## src/rtl/ff_pkg.sv

```systemverilog
// Shared types and helpers for the parametrised single-clock FIFO.
package ff_pkg;

   // Registered status bundle; sticky flags live alongside the level flags
   typedef struct packed {
      logic full;
      logic empty;
      logic afull;
      logic aempty;
      logic ovrflw;
      logic undrflw;
   } ff_status_t;

   // Status value after reset or flush: empty, below both thresholds, no sticky events
   localparam ff_status_t FF_STATUS_RST = '{
      full:    1'b0,
      empty:   1'b1,
      afull:   1'b0,
      aempty:  1'b1,
      ovrflw:  1'b0,
      undrflw: 1'b0
   };

   // Pointer width: one extra bit over the address so full and empty are distinguishable
   function automatic int unsigned ff_ptr_w(input int unsigned depth);
      return $clog2(depth) + 1;
   endfunction

   function automatic logic ff_is_pow2(input int unsigned v);
      return (v != 0) && ((v & (v - 1)) == 0);
   endfunction

endpackage

```

## src/rtl/ff_mem_2p.sv

```systemverilog
// DEPTH x DATA_W storage: one synchronous write port, one asynchronous read port.
// Contents are deliberately not reset.
module ff_mem_2p #(
   parameter int DATA_W = 8,
   parameter int DEPTH  = 16,
   parameter int ADDR_W = $clog2(DEPTH)
) (
   input  logic              clk_ir,
   input  logic              wr_en,
   input  logic [ADDR_W-1:0] wr_addr,
   input  logic [DATA_W-1:0] wr_data,
   input  logic [ADDR_W-1:0] rd_addr,
   output logic [DATA_W-1:0] rd_data
);

   logic [DATA_W-1:0] mem_q [DEPTH];
   logic [DATA_W-1:0] mem_d [DEPTH];

   // Next array contents: only the addressed entry changes on a write
   always_comb begin
      mem_d = mem_q;
      if (wr_en) begin
         mem_d[wr_addr] = wr_data;
      end
   end

   // Storage register, no reset
   always_ff @(posedge clk_ir) begin
      mem_q <= mem_d;
   end

   assign rd_data = mem_q[rd_addr];

endmodule

```

## src/rtl/ff_sync_param.sv

```systemverilog
// Parametrised single-clock FIFO with registered-read or FWFT output,
// fill level, almost-full/almost-empty thresholds, synchronous flush and
// sticky overflow/underflow flags.
module ff_sync_param
   import ff_pkg::*;
#(
   parameter int DATA_W    = 8,
   parameter int DEPTH     = 16,
   parameter int FWFT      = 0,
   parameter int AFULL_TH  = 12,
   parameter int AEMPTY_TH = 4
) (
   input  logic                    clk_ir,
   input  logic                    rst_il,
   input  logic                    ff_flush,
   input  logic                    ff_wr_en,
   input  logic [DATA_W-1:0]       ff_wr_data,
   input  logic                    ff_rd_en,
   output logic [DATA_W-1:0]       ff_rd_data,
   output logic                    ff_full,
   output logic                    ff_empty,
   output logic                    ff_afull,
   output logic                    ff_aempty,
   output logic [$clog2(DEPTH):0]  ff_count,
   output logic                    ff_ovrflw,
   output logic                    ff_undrflw
);

   localparam int unsigned ADDR_W = $clog2(DEPTH);
   localparam int unsigned PTR_W  = ff_ptr_w(DEPTH);

   localparam logic [PTR_W-1:0] PTR_ONE  = PTR_W'(1);
   localparam logic [PTR_W-1:0] DEPTH_C  = PTR_W'(DEPTH);
   localparam logic [PTR_W-1:0] AFULL_C  = PTR_W'(AFULL_TH);
   localparam logic [PTR_W-1:0] AEMPTY_C = PTR_W'(AEMPTY_TH);

   // Elaboration-time parameter checks
   if (!ff_is_pow2(DEPTH) || (DEPTH < 4)) begin : g_chk_depth
      $error("ff_sync_param: DEPTH (%0d) must be a power of 2 and >= 4", DEPTH);
   end
   if ((AFULL_TH < 1) || (AFULL_TH > DEPTH)) begin : g_chk_afull
      $error("ff_sync_param: AFULL_TH (%0d) must be in 1..DEPTH", AFULL_TH);
   end
   if ((AEMPTY_TH < 0) || (AEMPTY_TH >= DEPTH)) begin : g_chk_aempty
      $error("ff_sync_param: AEMPTY_TH (%0d) must be in 0..DEPTH-1", AEMPTY_TH);
   end

   logic [PTR_W-1:0]  wptr_q, wptr_d;
   logic [PTR_W-1:0]  rptr_q, rptr_d;
   logic [PTR_W-1:0]  count_q, count_d;
   ff_status_t        status_q, status_d;
   logic              wr_acc;
   logic              rd_acc;
   logic [DATA_W-1:0] mem_rd_data;

   // Accept decisions use pre-cycle status; a flush cancels both requests
   always_comb begin
      wr_acc = ff_wr_en & ~status_q.full  & ~ff_flush;
      rd_acc = ff_rd_en & ~status_q.empty & ~ff_flush;
   end

   // Pointer and occupancy next-state; count is the modular pointer difference
   always_comb begin
      wptr_d = wptr_q;
      rptr_d = rptr_q;
      if (ff_flush) begin
         wptr_d = '0;
         rptr_d = '0;
      end else begin
         if (wr_acc) begin
            wptr_d = wptr_q + PTR_ONE;
         end
         if (rd_acc) begin
            rptr_d = rptr_q + PTR_ONE;
         end
      end
      count_d = wptr_d - rptr_d;
   end

   // Status flags registered from next-state count; sticky flags accumulate rejected requests
   always_comb begin
      status_d = FF_STATUS_RST;
      if (!ff_flush) begin
         status_d.full    = (count_d == DEPTH_C);
         status_d.empty   = (count_d == '0);
         status_d.afull   = (count_d >= AFULL_C);
         status_d.aempty  = (count_d <= AEMPTY_C);
         status_d.ovrflw  = status_q.ovrflw  | (ff_wr_en & status_q.full);
         status_d.undrflw = status_q.undrflw | (ff_rd_en & status_q.empty);
      end
   end

   // Pointer, count and status registers
   always_ff @(posedge clk_ir or negedge rst_il) begin
      if (!rst_il) begin
         wptr_q   <= '0;
         rptr_q   <= '0;
         count_q  <= '0;
         status_q <= FF_STATUS_RST;
      end else begin
         wptr_q   <= wptr_d;
         rptr_q   <= rptr_d;
         count_q  <= count_d;
         status_q <= status_d;
      end
   end

   ff_mem_2p #(
      .DATA_W (DATA_W),
      .DEPTH  (DEPTH),
      .ADDR_W (ADDR_W)
   ) u_mem (
      .clk_ir  (clk_ir),
      .wr_en   (wr_acc),
      .wr_addr (wptr_q[ADDR_W-1:0]),
      .wr_data (ff_wr_data),
      .rd_addr (rptr_q[ADDR_W-1:0]),
      .rd_data (mem_rd_data)
   );

   if (FWFT == 0) begin : g_reg_rd
      logic [DATA_W-1:0] rd_data_q, rd_data_d;

      // Capture the head word only on an accepted read; hold otherwise
      always_comb begin
         rd_data_d = rd_data_q;
         if (rd_acc) begin
            rd_data_d = mem_rd_data;
         end
      end

      // Registered read data
      always_ff @(posedge clk_ir or negedge rst_il) begin
         if (!rst_il) begin
            rd_data_q <= '0;
         end else begin
            rd_data_q <= rd_data_d;
         end
      end

      assign ff_rd_data = rd_data_q;
   end else begin : g_fwft
      assign ff_rd_data = mem_rd_data;
   end

   assign ff_count   = count_q;
   assign ff_full    = status_q.full;
   assign ff_empty   = status_q.empty;
   assign ff_afull   = status_q.afull;
   assign ff_aempty  = status_q.aempty;
   assign ff_ovrflw  = status_q.ovrflw;
   assign ff_undrflw = status_q.undrflw;

endmodule
```

## config.mk

```make
export PLATFORM = ihp-sg13g2
export DESIGN_NAME = ff_sync_param
export DESIGN_NICKNAME = d
export VERILOG_FILES = /design/src/rtl/ff_pkg.sv /design/src/rtl/ff_mem_2p.sv /design/src/rtl/ff_sync_param.sv
export SDC_FILE = /design/constraint.sdc
export NUM_CORES = 1
export LEC_CHECK = 0
export BUFFER_PORTS_ARGS = -buffer_cell sg13g2_buf_4
export CORE_ASPECT_RATIO = 1.4
export CORE_UTILIZATION = 61
export DETAILED_ROUTE_END_ITERATION = 10
export PLACE_DENSITY = 0.82
export SLEW_MARGIN = 40
export SYNTH_ARGS = -nofsm -noshare
export SYNTH_HDL_FRONTEND = slang
export SYNTH_SLANG_ARGS = --single-unit
export TNS_END_PERCENT = 10
```

## constraint.sdc

```tcl
create_clock -name clk_ir -period 1.9 [get_ports clk_ir]
set_input_delay 0.38 -clock clk_ir [delete_from_list [all_inputs] [get_ports clk_ir]]
set_output_delay 0.38 -clock clk_ir [all_outputs]
set_load 0.03 [all_outputs]
```

==> impl.org, run 1 <==
** STA
- Smallest setup slack after layout :: 200.0 ps
- Unrepaired setup endpoints after global routing :: false
- Max-fanout violation count :: 1
- For the pin with the worst max-slew slack, the measured transition is 445.8 ps.
- The number of hold violations in the final report is 0.
- The number of slew-limit violations in the final report was 0.
- Max Freq :: approximately 600 MHz
- The worst path needs 1700 ps of the cycle, external delays included.
- Post-route clock period utilization :: 89.47%
- Max-Slew Margin vs Limit :: between 80 and 90%
- The clock arrives with ~19 ps of skew.
- Final sum of negative setup slack :: 0 ps
- Setup violations remaining at the end of the flow were counted as 0.
- The tightest hold path in the finished design has a slack of 172.4 ps.

** Synthesis
- Count of warnings emitted by yosys :: 1
- Counting distinct cell types in the post-synthesis netlist gives 33.
- Synthesis inferred 157 register bits.
- The cell count after synthesis came out at 616.
- Dividing the synthesized area by the synthesized cell count gives 22.26 µm².
- Post-Syn Area :: roughly 14000 µm²
- After synthesis, flip-flops and latches occupy a little under three fifths of the total area.

** Setup path
- Max Fanout on Critical Path :: 7
- For the worst setup path, the data required time is 2150 ps.
- The critical path goes through nand2_1, xnor2_1, nor2_1, o21ai_1, nand3_1, buf_1, mux2_1, a22oi_1, nand2b_1.
- Critical path endpoint category :: register
- Critical path's slowest cell :: sg13g2_xnor2_1
- Crit Path Category :: reg2reg
- STA puts the critical path data arrival time at approximately 2000 ps.
- CP startpoint kind :: register
- The largest single stage delay on the critical path is 280 ps.

** GRT
- Metal4 Track Usage GR :: 0.1048%
- Global routing consumed, on the Metal3 layer, 13.16% of the routing resources.
- Wire length of the first global-routing pass :: 37300 µm
- The total overflow left after global routing is 0.
- The number of global-route vias before repair came to 5453.
- The layer flagged by global routing as most heavily used is Metal2.
- Metal2 track demand over resource in global routing :: 26.16%
- Largest net degree at the start of global routing :: 17
- The number of antenna violations at the first check in global routing was 0.
- In the global route stage, overall resource usage came out at 9.484%.

** Clock network
- The H-tree generated during clock tree synthesis spans 5 levels.
- Cells resized by post-CTS repair :: 0
- Number of buffers inserted by post-CTS setup repair :: 0
- After clock tree synthesis, the clock-pin slew on the worst setup and hold paths is around 30 ps.
- For the worst-skew pair, the clock arrives at the later sink with an insertion delay of ~370 ps.
- Post-cts hold buffer count :: 0
- Deepest clock path buffer count :: 3
- In this run, CTS created clock tree buffers numbering 49.
- The tree is rooted in a sg13g2_buf_8.
- CTS Sinks :: 157
- TritonCTS built the clock tree.

** Die
- The die is 161.7 µm wide.
- # Taps :: 0
- During I/O placement, the number of pins put on the boundary was 32.
- Core outline area :: 21950 µm²
- Measured along the y axis, the die boundary spans 212.4 µm.
- The initial utilization of the core area, before any placement, comes to 62.48%.
- Overall die area :: ~34000 µm²
- Number of core rows :: 46

** Placed design
- At the placement stage, the worst setup path has a slack of 45.09 ps.
- At the end of routability-driven placement, the weighted congestion stood at 0.4439.
- Buffers on Ports :: 31
- The wire-length estimate of the detail-placed layout is 17460 µm.

** Routing
- Remaining design rule violation count :: 0
- Metal3 routed wirelength :: 9333 µm
- Routed len/inst :: 28.43 µm
- The first detailed-routing pass ran for 4 iterations.
- The detailed router finished its first iteration with 278 violations.
- Wires add up to 23800 µm.
- After detailed routing, the number of vias per cell comes to between 6 and 7.
- Overall via count from detail_route :: 5251
- In this run the remaining antenna-violating nets after routing total 0.
- Detailed routing placed a total of 988 µm of wire on Metal4.
- In the final routing, the length of wire on Metal2 measures 13480 µm.

** Outcome
- Failing checks :: fanout limit
- Outcome :: finished with violations

** Pwr
- The worst-case IR drop observed on VDD is 9.174 mV.
- The analysis attributes to cell leakage a power of ~0.46 µW.
- Dividing total power by cell area gives a power density of 609.2 nW/µm².

** Cells and area
- Summing all multi-input logic gate instances after layout gives between 5000 and 6000 µm².
- The sequential cells in the finished layout cover a total of 7691 µm².
- Fraction of layout cells with a size suffix above 1 :: 11.47%
- Final antenna diode count :: 0
- Compared with the post-synthesis result, the final layout area differs by 21.60%.
- Layout filler cell count :: 814
- The final layout contains 849 nets.

** Hold path
- Path class of the lowest-slack min-delay path :: in2reg

** Job
- Number of maximum-capacitance violations :: 0
kinds of logic (layout without fill, tap and decap cells):
logic type	Yosys count	after routing	share of synthesized area (%)
flops	157	157	56.08
mux	153	153	23.73
simple gates	139	139	8.784
buf+inv	78	172	4.286
compound gates	70	70	5.157
xor+xnor	18	18	1.905
other cells	1	128	0.05292
critical path: cells and delay by family (launching register included):
family	cells	cell delay, ps
xor gates and xnor gates	1	280
muxes	1	150
buffers and inverters	1	160
DFF	1	220
and+or+nand+nor	4	480
AOI/OAI and AO/OA	2	270
registers in the layout (all words and copies together) (netlist names):
name,cells
ff_afull,1
u_mem.mem_q,128
ff_empty,1
ff_rd_data,8
ff_ovrflw,1
rptr_q,5
ff_aempty,1
wptr_q,5
ff_count,5
ff_undrflw,1
ff_full,1
per-stage QoR:
stage          cells  total power [µW]  utilization (%)  area (µm²)
6_report         837             10160            75.98       16680
5_1_grt          837             10480            75.98       16680
4_1_cts          837             10190            75.98       16680
3_5_place_dp     785              6593            69.05       15160
3_3_place_gp     785              6537            69.05       15160
2_1_floorplan    743              6160                -       14640
report_power, final:
group	total, µW	switching (µW)	internal [µW]
clock	3580	1080	2500
combinational	1290	659	631
sequential	5290	172	5120
total	10200	1910	8250
layer usage:
metal / part of all wire, % / vias up
Metal1: - / 2630
Metal2: 57 / 2485
Metal4: 4.2 / 0
Metal3: 39 / 136
Metal5: 0 / -
area by class of cell:
type / instances / area share (%)
tie: 128 / 5.570
clock buffer: 49 / 9.019
inverter: 20 / 0.6745
timing repair buffer: 100 / 5.973
multi-input combinational: 380 / 32.55
clock inverter: 3 / 0.09791
sequential: 157 / 46.12
synth_stat cells:
| cell type | instances | area, µm² |
|---|---|---|
| sg13g2_dfrbpq_1 | 157 | 7691 |
| sg13g2_mux2_1 | 129 | 2341 |
| sg13g2_buf_1 | 50 | 362.9 |
| sg13g2_o21ai_1 | 41 | 372.0 |
| sg13g2_nand2_1 | 40 | 290.3 |
| sg13g2_nor2_1 | 27 | 196.0 |
| sg13g2_mux4_1 | 24 | 914.5 |
| sg13g2_inv_1 | 18 | 97.98 |
| sg13g2_nand2b_1 | 18 | 163.3 |
| sg13g2_nand3_1 | 16 | 145.2 |
| sg13g2_xnor2_1 | 12 | 174.2 |
| sg13g2_nor2b_1 | 10 | 90.72 |
| sg13g2_a21oi_1 | 9 | 81.65 |
| sg13g2_a221oi_1 | 9 | 130.6 |
| sg13g2_a22oi_1 | 9 | 97.64 |
| sg13g2_nor3_1 | 6 | 54.43 |
| sg13g2_xor2_1 | 6 | 87.09 |
| sg13g2_nand3b_1 | 5 | 63.50 |
| sg13g2_nand4_1 | 5 | 54.43 |
| sg13g2_buf_2 | 4 | 36.29 |
| sg13g2_and2_1 | 3 | 27.22 |
| sg13g2_a21o_1 | 2 | 25.40 |
| sg13g2_and3_1 | 2 | 25.40 |
| sg13g2_buf_4 | 2 | 29.03 |
| sg13g2_buf_8 | 2 | 47.17 |
| sg13g2_inv_2 | 2 | 14.52 |
| sg13g2_nor4_1 | 2 | 21.77 |
| sg13g2_and4_1 | 1 | 14.52 |
| sg13g2_nand2_2 | 1 | 10.89 |
| sg13g2_nor3_2 | 1 | 16.33 |
| sg13g2_nor4_2 | 1 | 21.77 |
| sg13g2_or2_1 | 1 | 9.072 |
| sg13g2_tiehi | 1 | 7.258 |
path summary, 6_finish.rpt:
kind	depth (start not counted)	start	to	slack, ps
worst min-delay path	2	ff_flush	wptr_q[4]	170
max in group asynchronous	3	rst_il	rptr_q[1]	1230
min in group asynchronous	1	rst_il	ff_rd_data[7]	220
worst min register to register	2	ff_rd_data[5]	ff_rd_data[5]	290
worst max-delay path	9	ff_empty	ff_empty	200
worst max register to register	9	ff_empty	ff_empty	200
cell usage in the layout, fill, tap and decap left out, types with 3 or more instances in the layout:
cell | netlist | layout
sg13g2_a21oi_1 | 9 | 9
sg13g2_a221oi_1 | 9 | 9
sg13g2_a22oi_1 | 9 | 9
sg13g2_and2_1 | 3 | 3
sg13g2_buf_1 | 50 | 58
sg13g2_buf_16 | 0 | 16
sg13g2_buf_2 | 4 | 8
sg13g2_buf_4 | 2 | 33
sg13g2_buf_8 | 2 | 34
sg13g2_dfrbpq_1 | 157 | 157
sg13g2_inv_1 | 18 | 21
sg13g2_mux2_1 | 129 | 129
sg13g2_mux4_1 | 24 | 24
sg13g2_nand2_1 | 40 | 40
sg13g2_nand2b_1 | 18 | 18
sg13g2_nand3_1 | 16 | 16
sg13g2_nand3b_1 | 5 | 5
sg13g2_nand4_1 | 5 | 5
sg13g2_nor2_1 | 27 | 27
sg13g2_nor2b_1 | 10 | 10
sg13g2_nor3_1 | 6 | 6
sg13g2_o21ai_1 | 41 | 41
sg13g2_tiehi | 1 | 128
sg13g2_xnor2_1 | 12 | 12
sg13g2_xor2_1 | 6 | 6
Power figures use the tool's default switching activity.
==> run 2: changes to the inputs <==
--- a/config.mk
+++ b/config.mk
@@ -8,6 +8,7 @@
 export BUFFER_PORTS_ARGS = -buffer_cell sg13g2_buf_4
 export CORE_ASPECT_RATIO = 1.4
 export CORE_UTILIZATION = 61
+export CTS_CLUSTER_DIAMETER = 50
 export DETAILED_ROUTE_END_ITERATION = 10
 export PLACE_DENSITY = 0.82
 export SLEW_MARGIN = 40
==> constraint.sdc (replaced) <==
create_clock -name clk_ir -period 1.9 [get_ports clk_ir]
set_input_delay 0 -clock clk_ir [delete_from_list [all_inputs] [get_ports clk_ir]]
set_output_delay 0 -clock clk_ir [all_outputs]
set_load 0.01 [all_outputs]
==> run 2 against run 1 <==
The flow still finishes with violations (fanout limit). Critical path depth unchanged. Sequential share of layout area is 0.40 points lower. Clock power is essentially flat. Critical path type unchanged. Highest routed layer unchanged.
==> impl.org, run 2 (synthesized netlist as in run 1, its figures left out) <==
** Placed design
- The detailed placement HPWL came to 17330 µm (was 17460 µm).
- The count of placed standard cells including taps was 776 (was 785).
- Area of placed instances :: 15070 µm² (was 15160 µm²)
- The count of buffers from port buffering was 31 (unchanged).
- The global placer's final weighted congestion was 0.4581 (was 0.4439).

** STA
- Hold Violations, Final :: 0 (unchanged)
- Worst clock skew on the final layout :: 7.871 ps (was 19.34 ps)
- The remaining max-slew budget at the tightest pin came to 82.68% (was 82.22%).
- The number of slew-limit violations in the final report came to 0 (unchanged).
- Post-route clock period utilization :: 90.72% (was 89.47%)
- The time the worst path needs with I/O delays and setup came to 1724 ps (was 1700 ps).
- The final-report setup violation count came to 0 (unchanged).
- Unrepaired setup endpoints after global routing: false (unchanged).
- The max-fanout violation count was 1 (unchanged).
- Max Freq :: 580.1 MHz (was 588.2 MHz)
- Transition at the pin with the smallest max-transition slack :: 434.4 ps (was 445.8 ps)
- Final sum of negative setup slack :: 0 ps (unchanged)

** Routing
- Routed len/inst :: 29.11 µm (was 28.43 µm)
- Number of nets with antenna violations after routing :: 0 (unchanged)
- The number of remaining DRC errors was 0 (unchanged).
- Number of optimization iterations in the first detailed-route pass :: 4 (unchanged)
- The routed length on Metal3 is 9999 µm (was 9333 µm).
- The number of DRC markers in iteration 0 is 244 (was 278).
- The Metal4 wirelength from detailed routing is 1251 µm (was 988 µm).
- Overall via count from detail_route :: 5321 (was 5251)
- Final routed wirelength across all metal layers :: 24510 µm (was 23800 µm)
- The post-route Metal2 wirelength is 13260 µm (was 13480 µm).
- The routed via count divided by cell count came to 6.319 (was 6.274).

** Cells and area
- Most frequent standard cell in the layout excluding fill and tap cells :: sg13g2_dfrbpq_1 (unchanged)
- Final antenna diode count :: 0 (unchanged)
- The share of cells above drive strength 1 came to 10.57% (was 11.47%).
- The flip-flop count of the largest register after layout is 128 (unchanged).
- The non-filler instance count after layout came to 842 (was 837).
- Commonest non-fill, non-tap cells in the layout :: sg13g2_dfrbpq_1 (157), sg13g2_mux2_1 (129), sg13g2_tiehi (128) (unchanged)
- The register ranked first by flip-flop count was u_mem.mem_q (unchanged).
- Flip-flop and latch area :: 7691 µm² (unchanged)
- The post-route cell area is 16820 µm² (was 16680 µm²).
- The area taken by multi-input logic gates came to 5429 µm² (unchanged).
- Final layout net count :: 854 (was 849)
- Layout area overhead :: 22.66% (was 21.60%)
- Layout filler cell count :: 810 (was 814)

** Setup path
- The cell with the largest stage delay on the worst path was sg13g2_dfrbpq_1 (was sg13g2_xnor2_1).
- Worst path arrival time :: 1960 ps (was 1950 ps)
- Buffers plus inverters on the worst setup path :: 1 (unchanged)
- Crit-path most repeated cell :: sg13g2_nand3_1
- Delay contributed by the slowest stage of the critical path :: 270 ps (was 280 ps)
- Critical Path, Cell by Cell :: buf_1, and2_1, nand3_1, a21o_1, a21oi_1, nand4_1, nand3_1, xor2_1, nand3b_1 (was nand2_1, xnor2_1, nor2_1, o21ai_1, nand3_1, buf_1, mux2_1, a22oi_1, nand2b_1)
- Data required time of the worst path :: 2130 ps (was 2150 ps)
- Top Family by Delay on Critical Path :: simple AND/OR/NAND/NOR gates (unchanged)
- The start-to-end type of the worst setup path was reg2reg (unchanged).
- Max Fanout on Critical Path :: 8 (was 7)
- CP startpoint kind :: register (unchanged)
- The nature of the critical path endpoint was a register (unchanged).

** GRT
- Remaining global-route overflow :: 0 (unchanged)
- Vias in the first global route :: 5489 (was 5453)
- The first-pass GRT wire length is 38460 µm (was 37300 µm).
- Total global-route track usage :: 9.792% (was 9.484%)
- The largest net degree at the start of global routing was 17 (unchanged).
- The number of antenna violations at the first check in global routing came to 0 (unchanged).

** Die
- Core outline area :: 21950 µm² (unchanged)
- Starting density of the core :: 62.48% (unchanged)
- Width of the chip :: 161.7 µm (unchanged)
- The die footprint was 34350 µm² (unchanged).
- The I/O pin count was 32 (unchanged).
- Die Span Y :: 212.4 µm (unchanged)
- # Taps :: 0 (unchanged)
- The row count came to 46 (unchanged).

** Clock network
- The clock tree from TritonCTS was built (unchanged).
- The master cell of the clock root buffer is sg13g2_buf_8 (unchanged).
- Clock H-tree levels :: 5 (unchanged)
- The post-cts sizing count was 0 (unchanged).
- CTS Sinks :: 157 (unchanged)
- Clock transition at the registers of the reported paths :: 30 ps (about the same)
- The number of buffers inserted during clock tree synthesis was 49 (unchanged).
- The worst-skew pair later-pin latency was 370 ps (about the same).
- Deepest clock path buffer count :: 3 (unchanged)

** Outcome
- Failing checks :: fanout limit (unchanged)
- Outcome: finished with violations (unchanged).

** Job
- The number of maximum-capacitance constraint violations was 0 (unchanged).

** Pwr
- The power density normalized to cell area came to 600.4 nW/µm² (was 609.2 nW/µm²).
- Static leakage :: 0.4581 µW (was 0.4618 µW)
- VDD IR-drop max :: 7.256 mV (was 9.174 mV)

** Hold path
- Path class of the lowest-slack min-delay path :: in2async (was in2reg)
## run 2: changes by cell type in the layout (fill, tap and decap cells not counted), sizes merged
cell	change
buf	-9
dlygate4sd3	+14
## run 2: worst paths after layout
check | start | endpoint | slack [ps] | depth (start not counted)
min reg2reg | ff_rd_data[0] | ff_rd_data[0] | 290 | 2
max reg2reg | wptr_q[0] | ff_aempty | 180 | 9
max in group asynchronous | rst_il | wptr_q[2] | 1170 | 4
min in group clk_ir | ff_wr_data[1] | u_mem.mem_q[1] | 220 | 3
max | wptr_q[0] | ff_aempty | 180 | 9
min | rst_il | ff_ovrflw | 210 | 2
## run 2: through the flow
| stage | hold slack, ps | total power (µW) | utilization [%] | worst slack, ps |
|---|---|---|---|---|
| finish | 213.5 | 10100 | 76.64 | 176.3 |
| global route | 203.9 | 10400 | 76.64 | 61.25 |
| CTS | 195.1 | 10110 | 76.64 | 203.6 |
| detailed placement | 192.9 | 6469 | 68.67 | 249.5 |
| global placement | 194.3 | 6423 | 68.67 | 317.6 |
| floorplan | 97.01 | 6057 | - | 440.3 |
## run 2: what timing repair did
item                      CTS  global route
setup buffers               0             0
hold endpoints to repair   53             0
hold buffers               14             0
## run 2: final cells by class
type | count | area share, %
flip-flops and latches | 157 | 45.72
repair buffers | 105 | 6.784
clock inverters | 3 | 0.09707
multi-input cells | 380 | 32.27
inverters | 20 | 0.6687
tie cells | 128 | 5.522
clock buffers | 49 | 8.941
## run 2: layer usage
| layer | share of wire (%) | track usage (%) | up-vias |
|---|---|---|---|
| Metal1 | - | - | 2638 |
| Metal2 | 54 | 26.48 | 2506 |
| Metal3 | 41 | 14.03 | 177 |
| Metal4 | 5.1 | 0.07861 | 0 |
| Metal5 | 0 | 0 | - |
## run 2: power breakdown
part	internal (µW)	switching (µW)
clock	2500	1110
combinational	645	541
sequential	5120	182
total	8260	1840
